[config.mk]
export PLATFORM = ihp-sg13g2
export DESIGN_NAME = vu_vmu_srq_issue_flat
export DESIGN_NICKNAME = d
export VERILOG_FILES = /design/src/rtl/vu_vmu_srq_issue_if.sv /design/src/rtl/vu_vmu_srq_issue.sv /design/src/flat_wrapper.sv
export SDC_FILE = /design/constraint.sdc
export NUM_CORES = 1
export LEC_CHECK = 0
export BUFFER_PORTS_ARGS = -buffer_cell sg13g2_buf_2
export CORE_UTILIZATION = 42
export DETAILED_ROUTE_END_ITERATION = 16
export GPL_TIMING_DRIVEN = 0
export PLACE_DENSITY = 0.63
export REMOVE_ABC_BUFFERS = 1
export SETUP_SLACK_MARGIN = 0.3
export SYNTH_ARGS = -nofsm -noshare
export SYNTH_HDL_FRONTEND = slang
export SYNTH_SLANG_ARGS = --single-unit
[constraint.sdc]
create_clock -name clk -period 1.96 [get_ports clk]
set_clock_uncertainty 0.1 [all_clocks]
set_input_delay 0.392 -clock clk [delete_from_list [all_inputs] [get_ports clk]]
set_output_delay 0.392 -clock clk [all_outputs]
set_load 0.005 [all_outputs]
[src/rtl/vu_vmu_srq_issue_if.sv]
// Store-request issue bus: line-granular enqueue port from the vector store
// controller, plus the memory request/response port the issue stage drives.
// master = upstream/memory side, slave = the issue stage itself.
interface vu_vmu_srq_issue_if #(
  parameter int TAG_SZ = 4
);
  // Enqueue side (from the vector store controller)
  logic [27:0]       srq_enq_addr_bits;
  logic [127:0]      srq_enq_data_bits;
  logic [15:0]       srq_enq_wmask_bits;
  logic              srq_enq_val;
  logic              srq_enq_rdy;

  // Memory request side
  logic [27:0]       mem_req_addr;
  logic [127:0]      mem_req_data;
  logic [15:0]       mem_req_wmask;
  logic [TAG_SZ-1:0] mem_req_tag;
  logic              mem_req_val;
  logic              mem_req_rdy;

  // Memory store-ack side
  logic              mem_resp_val;
  logic [TAG_SZ-1:0] mem_resp_tag;

  modport master (
    output srq_enq_addr_bits, srq_enq_data_bits, srq_enq_wmask_bits, srq_enq_val,
    input  srq_enq_rdy,
    input  mem_req_addr, mem_req_data, mem_req_wmask, mem_req_tag, mem_req_val,
    output mem_req_rdy,
    output mem_resp_val, mem_resp_tag
  );

  modport slave (
    input  srq_enq_addr_bits, srq_enq_data_bits, srq_enq_wmask_bits, srq_enq_val,
    output srq_enq_rdy,
    output mem_req_addr, mem_req_data, mem_req_wmask, mem_req_tag, mem_req_val,
    input  mem_req_rdy,
    input  mem_resp_val, mem_resp_tag
  );
endinterface

[src/rtl/vu_vmu_srq_issue.sv]
// Vector store-request issue stage.
// Buffers line-granular store requests in a DEPTH-entry FIFO, issues them in
// order to memory with a rolling tag, and tracks un-acked stores so the VMU
// busy/fence logic can see when all stores have drained (store_pending).
// Optional build macro: VMU_SRQ_MERGE_EN enables write-combining into the
// FIFO tail entry when a new request targets the same line address.
module vu_vmu_srq_issue #(
  parameter int DEPTH     = 4,  // power of two, >= 2
  parameter int TAG_SZ    = 4,
  parameter int MAX_OUTST = 8   // 1 .. 2**TAG_SZ
) (
  input  logic              clk,
  input  logic              reset,            // async, active-low
  vu_vmu_srq_issue_if.slave bus,
  output logic              store_pending,
  output logic              err_resp_underflow
);

  localparam int PTR_W = $clog2(DEPTH);
  localparam int CNT_W = PTR_W + 1;
  localparam int OUT_W = $clog2(MAX_OUTST + 1);

  localparam logic [CNT_W-1:0] DEPTH_C = CNT_W'(DEPTH);
  localparam logic [OUT_W-1:0] MAX_C   = OUT_W'(MAX_OUTST);

  // Entry storage
  logic [27:0]  addr_q  [DEPTH];
  logic [127:0] data_q  [DEPTH];
  logic [15:0]  wmask_q [DEPTH];

  // Control state
  logic [PTR_W-1:0]  rd_ptr;
  logic [PTR_W-1:0]  wr_ptr;
  logic [CNT_W-1:0]  count;
  logic [OUT_W-1:0]  outst_cnt;
  logic [TAG_SZ-1:0] tag_cnt;
  logic              err_q;

  // Decoded per-cycle controls
  logic [PTR_W-1:0] tail_ptr;
  logic             not_full;
  logic             not_empty;
  logic             req_val;
  logic             deq_fire;
  logic             merge_hit;
  logic             enq_rdy;
  logic             enq_fire;
  logic             merge_fire;
  logic             wr_en;

  // The ack tag is informational only; nothing in this stage consumes it.
  logic unused_resp_tag;
  assign unused_resp_tag = ^bus.mem_resp_tag;

  assign tail_ptr  = wr_ptr - PTR_W'(1);
  assign not_full  = (count != DEPTH_C);
  assign not_empty = (count != '0);

  // Issue is throttled by the in-flight limit; everything is forced idle
  // while reset is asserted, since the state clears asynchronously.
  assign req_val  = reset & not_empty & (outst_cnt < MAX_C);
  assign deq_fire = req_val & bus.mem_req_rdy;

  // Enqueue decode: merge detection, ready, and whether a new slot is written.
  // NOTE: every output of an always_comb gets a default first so no path
  // leaves a value unassigned, which would otherwise infer a latch.
  always_comb begin
    merge_hit  = 1'b0;
    enq_rdy    = 1'b0;
    enq_fire   = 1'b0;
    merge_fire = 1'b0;
    wr_en      = 1'b0;
`ifdef VMU_SRQ_MERGE_EN
    // The tail may only absorb a request if it is not leaving this cycle;
    // with one entry the tail is the head.
    merge_hit = bus.srq_enq_val & not_empty
              & (bus.srq_enq_addr_bits == addr_q[tail_ptr])
              & ~((count == CNT_W'(1)) & deq_fire);
    enq_rdy   = reset & (not_full | merge_hit);
`else
    enq_rdy   = reset & not_full;
`endif
    enq_fire   = bus.srq_enq_val & enq_rdy;
    merge_fire = enq_fire & merge_hit;
    // A zero-mask request is accepted but has nothing to store.
    wr_en      = enq_fire & ~merge_hit & (bus.srq_enq_wmask_bits != '0);
  end

  // Pointer, occupancy, in-flight, tag and error bookkeeping.
  // NOTE: sequential state is updated with non-blocking assignments so every
  // register samples the pre-edge values regardless of statement order.
  always_ff @(posedge clk or negedge reset) begin
    if (!reset) begin
      rd_ptr    <= '0;
      wr_ptr    <= '0;
      count     <= '0;
      outst_cnt <= '0;
      tag_cnt   <= '0;
      err_q     <= 1'b0;
    end else begin
      if (wr_en)    wr_ptr  <= wr_ptr + PTR_W'(1);
      if (deq_fire) begin
        rd_ptr  <= rd_ptr + PTR_W'(1);
        tag_cnt <= tag_cnt + TAG_SZ'(1);
      end
      count <= count + CNT_W'(wr_en) - CNT_W'(deq_fire);

      // An ack landing with an issue in the same cycle cancels out.
      if (deq_fire && !bus.mem_resp_val) begin
        outst_cnt <= outst_cnt + OUT_W'(1);
      end else if (!deq_fire && bus.mem_resp_val) begin
        if (outst_cnt != '0) outst_cnt <= outst_cnt - OUT_W'(1);
        else                 err_q     <= 1'b1;
      end
    end
  end

  // Entry write and tail write-combining.
  // NOTE: the entry array has no reset; an entry is only observable after it
  // has been written, so clearing it would cost flops and buy nothing.
  always_ff @(posedge clk) begin
    if (wr_en) begin
      addr_q[wr_ptr]  <= bus.srq_enq_addr_bits;
      data_q[wr_ptr]  <= bus.srq_enq_data_bits;
      wmask_q[wr_ptr] <= bus.srq_enq_wmask_bits;
    end
`ifdef VMU_SRQ_MERGE_EN
    else if (merge_fire) begin
      for (int i = 0; i < 16; i++) begin
        if (bus.srq_enq_wmask_bits[i]) begin
          data_q[tail_ptr][8*i +: 8] <= bus.srq_enq_data_bits[8*i +: 8];
        end
      end
      wmask_q[tail_ptr] <= wmask_q[tail_ptr] | bus.srq_enq_wmask_bits;
    end
`endif
  end

  // Head entry drives the request port directly from storage.
  assign bus.srq_enq_rdy   = enq_rdy;
  assign bus.mem_req_val   = req_val;
  assign bus.mem_req_addr  = addr_q[rd_ptr];
  assign bus.mem_req_data  = data_q[rd_ptr];
  assign bus.mem_req_wmask = wmask_q[rd_ptr];
  assign bus.mem_req_tag   = tag_cnt;

  assign store_pending      = reset & (not_empty | (outst_cnt != '0));
  assign err_resp_underflow = err_q;

endmodule

[src/flat_wrapper.sv]
// flat-port wrapper written by rule: the top's interface ports become plain ports
module vu_vmu_srq_issue_flat 
#(
  parameter int DEPTH     = 4,                       
  parameter int TAG_SZ    = 4,
  parameter int MAX_OUTST = 8                    
)
  (clk, reset, store_pending, err_resp_underflow, bus_srq_enq_addr_bits, bus_srq_enq_data_bits, bus_srq_enq_wmask_bits, bus_srq_enq_val, bus_srq_enq_rdy, bus_mem_req_addr, bus_mem_req_data, bus_mem_req_wmask, bus_mem_req_tag, bus_mem_req_val, bus_mem_req_rdy, bus_mem_resp_val, bus_mem_resp_tag);
  vu_vmu_srq_issue_if #(.TAG_SZ(TAG_SZ)) bus_i ();
  input  logic clk;
  input  logic reset;
  output logic store_pending;
  output logic err_resp_underflow;
  input wire logic [$bits(bus_i.srq_enq_addr_bits)-1:0] bus_srq_enq_addr_bits;
  input wire logic [$bits(bus_i.srq_enq_data_bits)-1:0] bus_srq_enq_data_bits;
  input wire logic [$bits(bus_i.srq_enq_wmask_bits)-1:0] bus_srq_enq_wmask_bits;
  input wire logic [$bits(bus_i.srq_enq_val)-1:0] bus_srq_enq_val;
  output wire logic [$bits(bus_i.srq_enq_rdy)-1:0] bus_srq_enq_rdy;
  output wire logic [$bits(bus_i.mem_req_addr)-1:0] bus_mem_req_addr;
  output wire logic [$bits(bus_i.mem_req_data)-1:0] bus_mem_req_data;
  output wire logic [$bits(bus_i.mem_req_wmask)-1:0] bus_mem_req_wmask;
  output wire logic [$bits(bus_i.mem_req_tag)-1:0] bus_mem_req_tag;
  output wire logic [$bits(bus_i.mem_req_val)-1:0] bus_mem_req_val;
  input wire logic [$bits(bus_i.mem_req_rdy)-1:0] bus_mem_req_rdy;
  input wire logic [$bits(bus_i.mem_resp_val)-1:0] bus_mem_resp_val;
  input wire logic [$bits(bus_i.mem_resp_tag)-1:0] bus_mem_resp_tag;
  assign bus_i.srq_enq_addr_bits = bus_srq_enq_addr_bits;
  assign bus_i.srq_enq_data_bits = bus_srq_enq_data_bits;
  assign bus_i.srq_enq_wmask_bits = bus_srq_enq_wmask_bits;
  assign bus_i.srq_enq_val = bus_srq_enq_val;
  assign bus_srq_enq_rdy = bus_i.srq_enq_rdy;
  assign bus_mem_req_addr = bus_i.mem_req_addr;
  assign bus_mem_req_data = bus_i.mem_req_data;
  assign bus_mem_req_wmask = bus_i.mem_req_wmask;
  assign bus_mem_req_tag = bus_i.mem_req_tag;
  assign bus_mem_req_val = bus_i.mem_req_val;
  assign bus_i.mem_req_rdy = bus_mem_req_rdy;
  assign bus_i.mem_resp_val = bus_mem_resp_val;
  assign bus_i.mem_resp_tag = bus_mem_resp_tag;
  vu_vmu_srq_issue #(.DEPTH(DEPTH), .TAG_SZ(TAG_SZ), .MAX_OUTST(MAX_OUTST)) u_core (.clk(clk), .reset(reset), .bus(bus_i), .store_pending(store_pending), .err_resp_underflow(err_resp_underflow));
endmodule
==> flow_summary.toml, run 1 <==
[pwr]
p_int_mw = 49.2
p_seq_frac = 0.511
p_clk_frac = 0.204
p_leak_nw = 4670
switching_share = 0.207
p_sw_mw = 12.9
power_density_nw_per_um2 = 844
vdd_drop_max_mv = 12.2
power_frac_comb = 0.285

[outcome]
run_status = "finished with violations"
violations = "fanout limit"

[route]
drc = 0
ant_nets = 0
avgViaCountPerCell = 5.66
wire_per_inst_um = 35.4
vias = 17600
drt_wl_total_um = 110000
first_pass_iters = 4
first_iter_violations = 632

[clocking]
clockRootBuffer = "buf_16"
clk_latency_ns = 0.33
cts_sinks = 704
cts_tree = "done"
cts_htree_levels = 4
clkTransAtPathRegs_ns = 0.02
numCtsBuffers = 105
cts_max_path_buffers = 3

[placed_design]
io_buffer_count = 356
dp_slack_ns = -1.09
placedCellCount = 2881
gp_congestion = 0.525
dp_hpwl_um = 82900

[worst_setup_path]
cpMaxStageDelayCell = "buf_1"
max_stage_delay_ns = 0.21
endpoint_kind = "flop"
crit_path_frequent_cell = "buf_8"
cp_num_buf_inv = 8
rr_startpoint = "u_core.count[0]$_DFF_PN0_"
critPathTopFamily = "buffers and inverters"
r2r_slack_ns = 0.29
path_cells = "buf_2 -> buf_8 -> buf_8 -> inv_1 -> a21oi_2 -> and3_2 -> buf_8 -> nand3b_1 -> buf_8 -> buf_1 -> buf_1 -> mux2_1"
crit_type = "input pin to flop"
cp_max_fo = 8
startpoint_type = "input pin"
reg2reg_to = "u_core.data_q[1][25]$_DFFE_PP_"
ff2ff_path_depth = 9
worst_ep_arrival_time_ns = 1.91
cp.required_ns = 2.10

[worst_hold_path]
worstHoldEndpoint = "u_core.outst_cnt[3]$_DFFE_PN0P_"
hp-class = "input pin to flop"
whs_path_depth = 2
hold_start = "bus_mem_resp_val"

[die]
io-pin-count = 361
die_area_um2 = 166000
die_x_um = 407
core_um2 = 138000
start_util = 0.422
dieHeight_um = 407
tap_cells = 0
num_rows = 98

[timing]
tightest_slew_ns = 0.281
drv_fanout = 1
fmaxAchievable_mhz = 564
rsz0062_at_grt = "true"
setup_violations = 0
final.setup.tns_ns = 0
hold_viol_final = 0
slew_headroom = 0.888
finalCritPeriodShare = 0.904
fin_ws_ns = 0.187
period_minus_slack_ns = 1.77
finalMaxSlewViolations = 0

[layout]
drive_above_1_share = 0.217
fill_cells = 6904
area_growth_pct = 26.5
stdcell_count = 3102
nets = 3277
insertedDiodeCount = 0

[global_route]
grt_use_total = 0.0845
antenna_found_initial = 0
overflow = 0
grt_pass1_wl_um = 161000
grt_pass1_vias = 19800
grt_max_degree = 17

[synthesis]
netlist_instances = 1787
yosysUniqueCellTypes = 35
yosysSeqAreaShare = 0.593
yosys_warnings = 1
mappedNetlistArea_um2 = 58100
synth_seq_cells = 704
synth.avg_cell_area_um2 = 32.5

[job]
maxCapViolCount = 0
## layout make-up
class | count | area, µm² | share of cell area
tie | 688 | 4990 | 0.0679
inverter | 5 | 27.2 | 0.000370
multi-input combinational | 928 | 19800 | 0.270
sequential | 704 | 34500 | 0.469
clock buffer | 113 | 5130 | 0.0697
timing repair buffer | 664 | 9050 | 0.123
## kinds of logic after synthesis
logic type	Yosys count	synth area share
other cells	1	0.000125
compound gates	16	0.00299
buf+inv	154	0.0652
mux	861	0.328
xor+xnor	11	0.00275
flops	704	0.593
simple gates	40	0.00774
## cells in the final DEF (no fill, tap or decap), drive strengths merged, types with 6 or more instances in the layout
master       count
nand2            6
nor3             8
dlygate4sd3     92
mux2           689
tiehi          688
xnor2            6
dfrbpq         704
buf            685
nor2             6
mux4           172
## state kept, by name, summed over array words and instances (netlist names)
| signal | count |
|---|---|
| u_core.addr_q | 112 |
| u_core.bus.mem_req_tag | 4 |
| u_core.count | 3 |
| u_core.data_q | 512 |
| u_core.err_resp_underflow | 1 |
| u_core.outst_cnt | 4 |
| u_core.rd_ptr | 2 |
| u_core.wmask_q | 64 |
| u_core.wr_ptr | 2 |
## per-layer routing
layer | part of all wire | routed length (µm) | GRT usage
Metal2 | 0.55 | 60700 | 0.205
Metal5 | 0 | 0 | 0
Metal4 | 0.0031 | 343 | 0
Metal3 | 0.44 | 48900 | 0.138
## worst max path at each step
stage / cells past startpoint / slack, ns / endpoint / from
after global routing: 6 / 0.07 / bus_mem_req_data[37] / u_core.rd_ptr[0]$_DFFE_PN0P_
after global placement: 6 / -10.60 / u_core.addr_q[2][8]$_DFFE_PP_ / reset
after CTS: 6 / 0.12 / bus_mem_req_data[90] / u_core.rd_ptr[0]$_DFFE_PN0P_
final: 12 / 0.19 / u_core.data_q[1][25]$_DFFE_PP_ / reset
after floorplan: 5 / -4.93 / u_core.addr_q[1][0]$_DFFE_PP_ / reset
after detailed placement: 13 / -1.09 / u_core.addr_q[1][19]$_DFFE_PP_ / reset
## power groups by stage
stage / Clock [mW] / Combinational, mW / Sequential, mW
after floorplan: 0 / 12.9 / 31.3
after CTS: 12.8 / 17.6 / 31.8
final: 12.6 / 17.7 / 31.7
after detailed placement: 0 / 15.9 / 31.9
after global routing: 13.4 / 19.1 / 32.3
after global placement: 0 / 16.7 / 31.8
## cell usage after synthesis, drive strengths merged
cell | number | share of area
a221oi | 2 | 0.00050
nor4 | 4 | 0.0015
tiehi | 1 | 0.00012
inv | 5 | 0.00047
and2 | 3 | 0.00047
a21o | 2 | 0.00044
nand2b | 3 | 0.00047
or3 | 1 | 0.00022
a21oi | 5 | 0.00087
xor2 | 5 | 0.0012
xnor2 | 6 | 0.0015
nor3 | 8 | 0.0016
o21ai | 4 | 0.00062
and3 | 2 | 0.00044
mux4 | 172 | 0.11
nand3 | 1 | 0.00016
mux2 | 689 | 0.22
nand2 | 6 | 0.00081
and4 | 1 | 0.00025
dfrbpq | 704 | 0.59
nand4 | 1 | 0.00019
buf | 149 | 0.065
nor2b | 1 | 0.00016
a22oi | 3 | 0.00056
nor2 | 6 | 0.00081
nand3b | 3 | 0.00066
## through the flow
stage | cell area, µm² | hold WS (ns) | total power [mW] | util
floorplan | 59300 | 0.168 | 44.2 | -
global placement | 62600 | 0.173 | 48.4 | 0.455
detailed placement | 64000 | 0.177 | 47.8 | 0.465
CTS | 71500 | 0.00154 | 62.1 | 0.520
global route | 73500 | 0.0249 | 64.7 | 0.534
finish | 73500 | 0.159 | 62.1 | 0.534
## timing repair
action                     CTS  global route
pin swaps                    4             4
hold endpoints to repair     0           344
resized for setup          428            52
setup endpoints to repair  866           454
hold buffers                 0            92
setup buffers                6            10
Power figures use the tool's default switching activity.
==> inputs of run 2 (changes only) <==
- ABC_AREA: unset -> 1
- BUFFER_PORTS_ARGS: -buffer_cell sg13g2_buf_2 -> unset
- CORE_ASPECT_RATIO: unset -> 0.5
- DONT_BUFFER_PORTS: unset -> 1
- PLACE_DENSITY: 0.63 -> 0.6
==> flow_summary.toml, run 2 <==
[layout]
reg_top3 = "u_core.data_q (512), u_core.addr_q (112), u_core.wmask_q (64)"
final_cell_mix = "dfrbpq_1, tiehi, nand2_1"
stdcell_count = 4542
fin_area_um2 = 79200
drive_above_1_share = 0.197
area_growth_pct = 33.9
largest_register_ffs = 512
fin_util = 0.573
nets = 4717
layout_commonest_cell = "dfrbpq_1"
largest_register = "u_core.data_q"
insertedDiodeCount = 0

[timing]
period_minus_slack_ns = 2.04
fmaxAchievable_mhz = 491
finalCritPeriodShare = 1.04
hold_viol_final = 0
final.setup.tns_ns = -1.15
rsz0062_at_grt = "true"
fin_ws_ns = -0.0768
tightest_slew_ns = 0.312
hold_slack_ns = 0.0912
finalMaxSlewViolations = 0
setup_violations = 47
slew_headroom = 0.876
drv_fanout = 1

[placed_design]
io_buffer_count = 0
dp_slack_ns = -1.35
dp_hpwl_um = 100000
placedCellCount = 4324
gp_congestion = 0.447
placed_cell_area_um2 = 63200

[global_route]
grt_pass1_vias = 26500
grt_pass1_wl_um = 199000
grt_use_total = 0.100
grt_max_degree = 17
antenna_found_initial = 1
overflow = 0

[worst_setup_path]
path_cells = "buf_8 -> buf_16 -> buf_16 -> buf_16 -> buf_16 -> inv_16 -> buf_16 -> buf_2 -> buf_16 -> buf_16 -> nand2_1 -> a22oi_1"
crit_type = "flop to output port"
worst_ep_arrival_time_ns = 1.54
critPathTopFamily = "buffers and inverters"
cp_max_fo = 8
r2r_slack_ns = 0.11
startpoint_type = "flop"
cp_num_buf_inv = 10
cp.required_ns = 1.47
endpoint_kind = "output port"
max_stage_delay_ns = 0.24
crit_path_frequent_cell = "buf_16"
cpMaxStageDelayCell = "a22oi_1"

[synthesis]
yosysSeqAreaShare = 0.584
synth_most_common_cell = "nand2_1"
synth_seq_cells = 704
ys.flop_type = "dfrbpq_1"
yosys_warnings = 1
synth.avg_cell_area_um2 = 17.0
synth_area_leaders = "dfrbpq_1, nand2_1, o21ai_1"
mappedNetlistArea_um2 = 59100
netlist_instances = 3481
netlist.top_cell.by_area = "dfrbpq_1"
yosysTopAreaCellShare = 0.584
yosysUniqueCellTypes = 27
netlist_top_cells_count = "nand2_1, dfrbpq_1, o21ai_1, a21oi_1, nor2_1"

[route]
ant_nets = 0
first_pass_iters = 5
wire_per_inst_um = 30.6
avgViaCountPerCell = 6.05
vias = 27500
drc = 0
drt_wl_total_um = 139000
first_iter_violations = 1636

[die]
die_x_um = 566
num_rows = 69
tap_cells = 0
io-pin-count = 361
dieHeight_um = 300
die_area_um2 = 170000
core_um2 = 138000
start_util = 0.428

[clocking]
cts_tree = "done"
clkTransAtPathRegs_ns = 0.03
cts_htree_levels = 4
cts_max_path_buffers = 3
numCtsBuffers = 105
clk_latency_ns = 0.34
clockRootBuffer = "buf_16"
cts_sinks = 704

[outcome]
violations = "fanout limit, setup timing"
run_status = "finished with violations"

[pwr]
power_density_nw_per_um2 = 816
vdd_drop_max_mv = 20.0
p_leak_nw = 4380
total_power_mw = 64.6

[worst_hold_path]
hp-class = "input pin to flop"

[job]
maxCapViolCount = 0
==> run 2: changes by cell type in the layout (fill, tap and decap cells not counted), sizes merged, moves of 5 or more <==
cell         change
nand2          +880
mux2           -689
a21oi          +515
o21ai          +515
inv            +183
nor2           +177
mux4           -172
a22oi          +169
dlygate4sd3     -91
buf             -38
nand3            +5
nor3             -5
==> run 2: area by class of cell <==
type / instances / area [µm²]
fill: 7079 / 59100
sequential: 704 / 34500
multi-input combinational: 2314 / 20900
timing repair buffer: 535 / 12600
clock buffer: 113 / 5130
tie: 688 / 4990
inverter: 188 / 1100
==> run 2: path summary, 6_finish.rpt <==
kind / start / end / depth (start not counted)
setup / recovery: u_core.rd_ptr[0]$_DFFE_PN0P_ / bus_mem_req_data[39] / 12
hold / removal: bus_srq_enq_wmask_bits[1] / u_core.wmask_q[2][1]$_DFFE_PP_ / 2
setup reg to reg: u_core.count[2]$_DFF_PN0_ / u_core.data_q[1][73]$_DFFE_PP_ / 16
hold reg to reg: u_core.addr_q[1][0]$_DFFE_PP_ / u_core.addr_q[1][0]$_DFFE_PP_ / 2
max in group asynchronous: reset / u_core.bus.mem_req_tag[1]$_DFFE_PN0P_ / 3
min in group asynchronous: reset / u_core.rd_ptr[1]$_DFFE_PN0P_ / 1
==> run 2: logic make-up after synthesis <==
logic type / after synthesis / synth area share
compound gates: 1211 / 0.191
buf+inv: 462 / 0.0858
xor+xnor: 14 / 0.00344
other cells: 1 / 0.000123
simple gates: 1089 / 0.136
flops: 704 / 0.584
==> run 2: layer usage <==
| metal | up-vias | wire [µm] | GRT usage |
|---|---|---|---|
| Metal5 | - | 18 | 0 |
| Metal4 | 3 | 5200 | 0.00192 |
| Metal3 | 661 | 52800 | 0.142 |
| Metal2 | 13100 | 81100 | 0.270 |
| Metal1 | 13700 | - | - |
==> run 2: timing repair <==
action | in CTS | in global routing
hold buffers | 1 | 0
resized for setup | 959 | 440
setup buffers | 53 | 49
pin swaps | 183 | 154
endpoints found under the hold margin | 16 | 0
endpoints found under the setup margin | 861 | 831
==> run 2: power breakdown <==
part           switching [mW]  internal, mW  total [mW]
logic                    10.8          9.97        20.8
registers                2.49          28.6        31.0
clock network            4.42          8.36        12.8
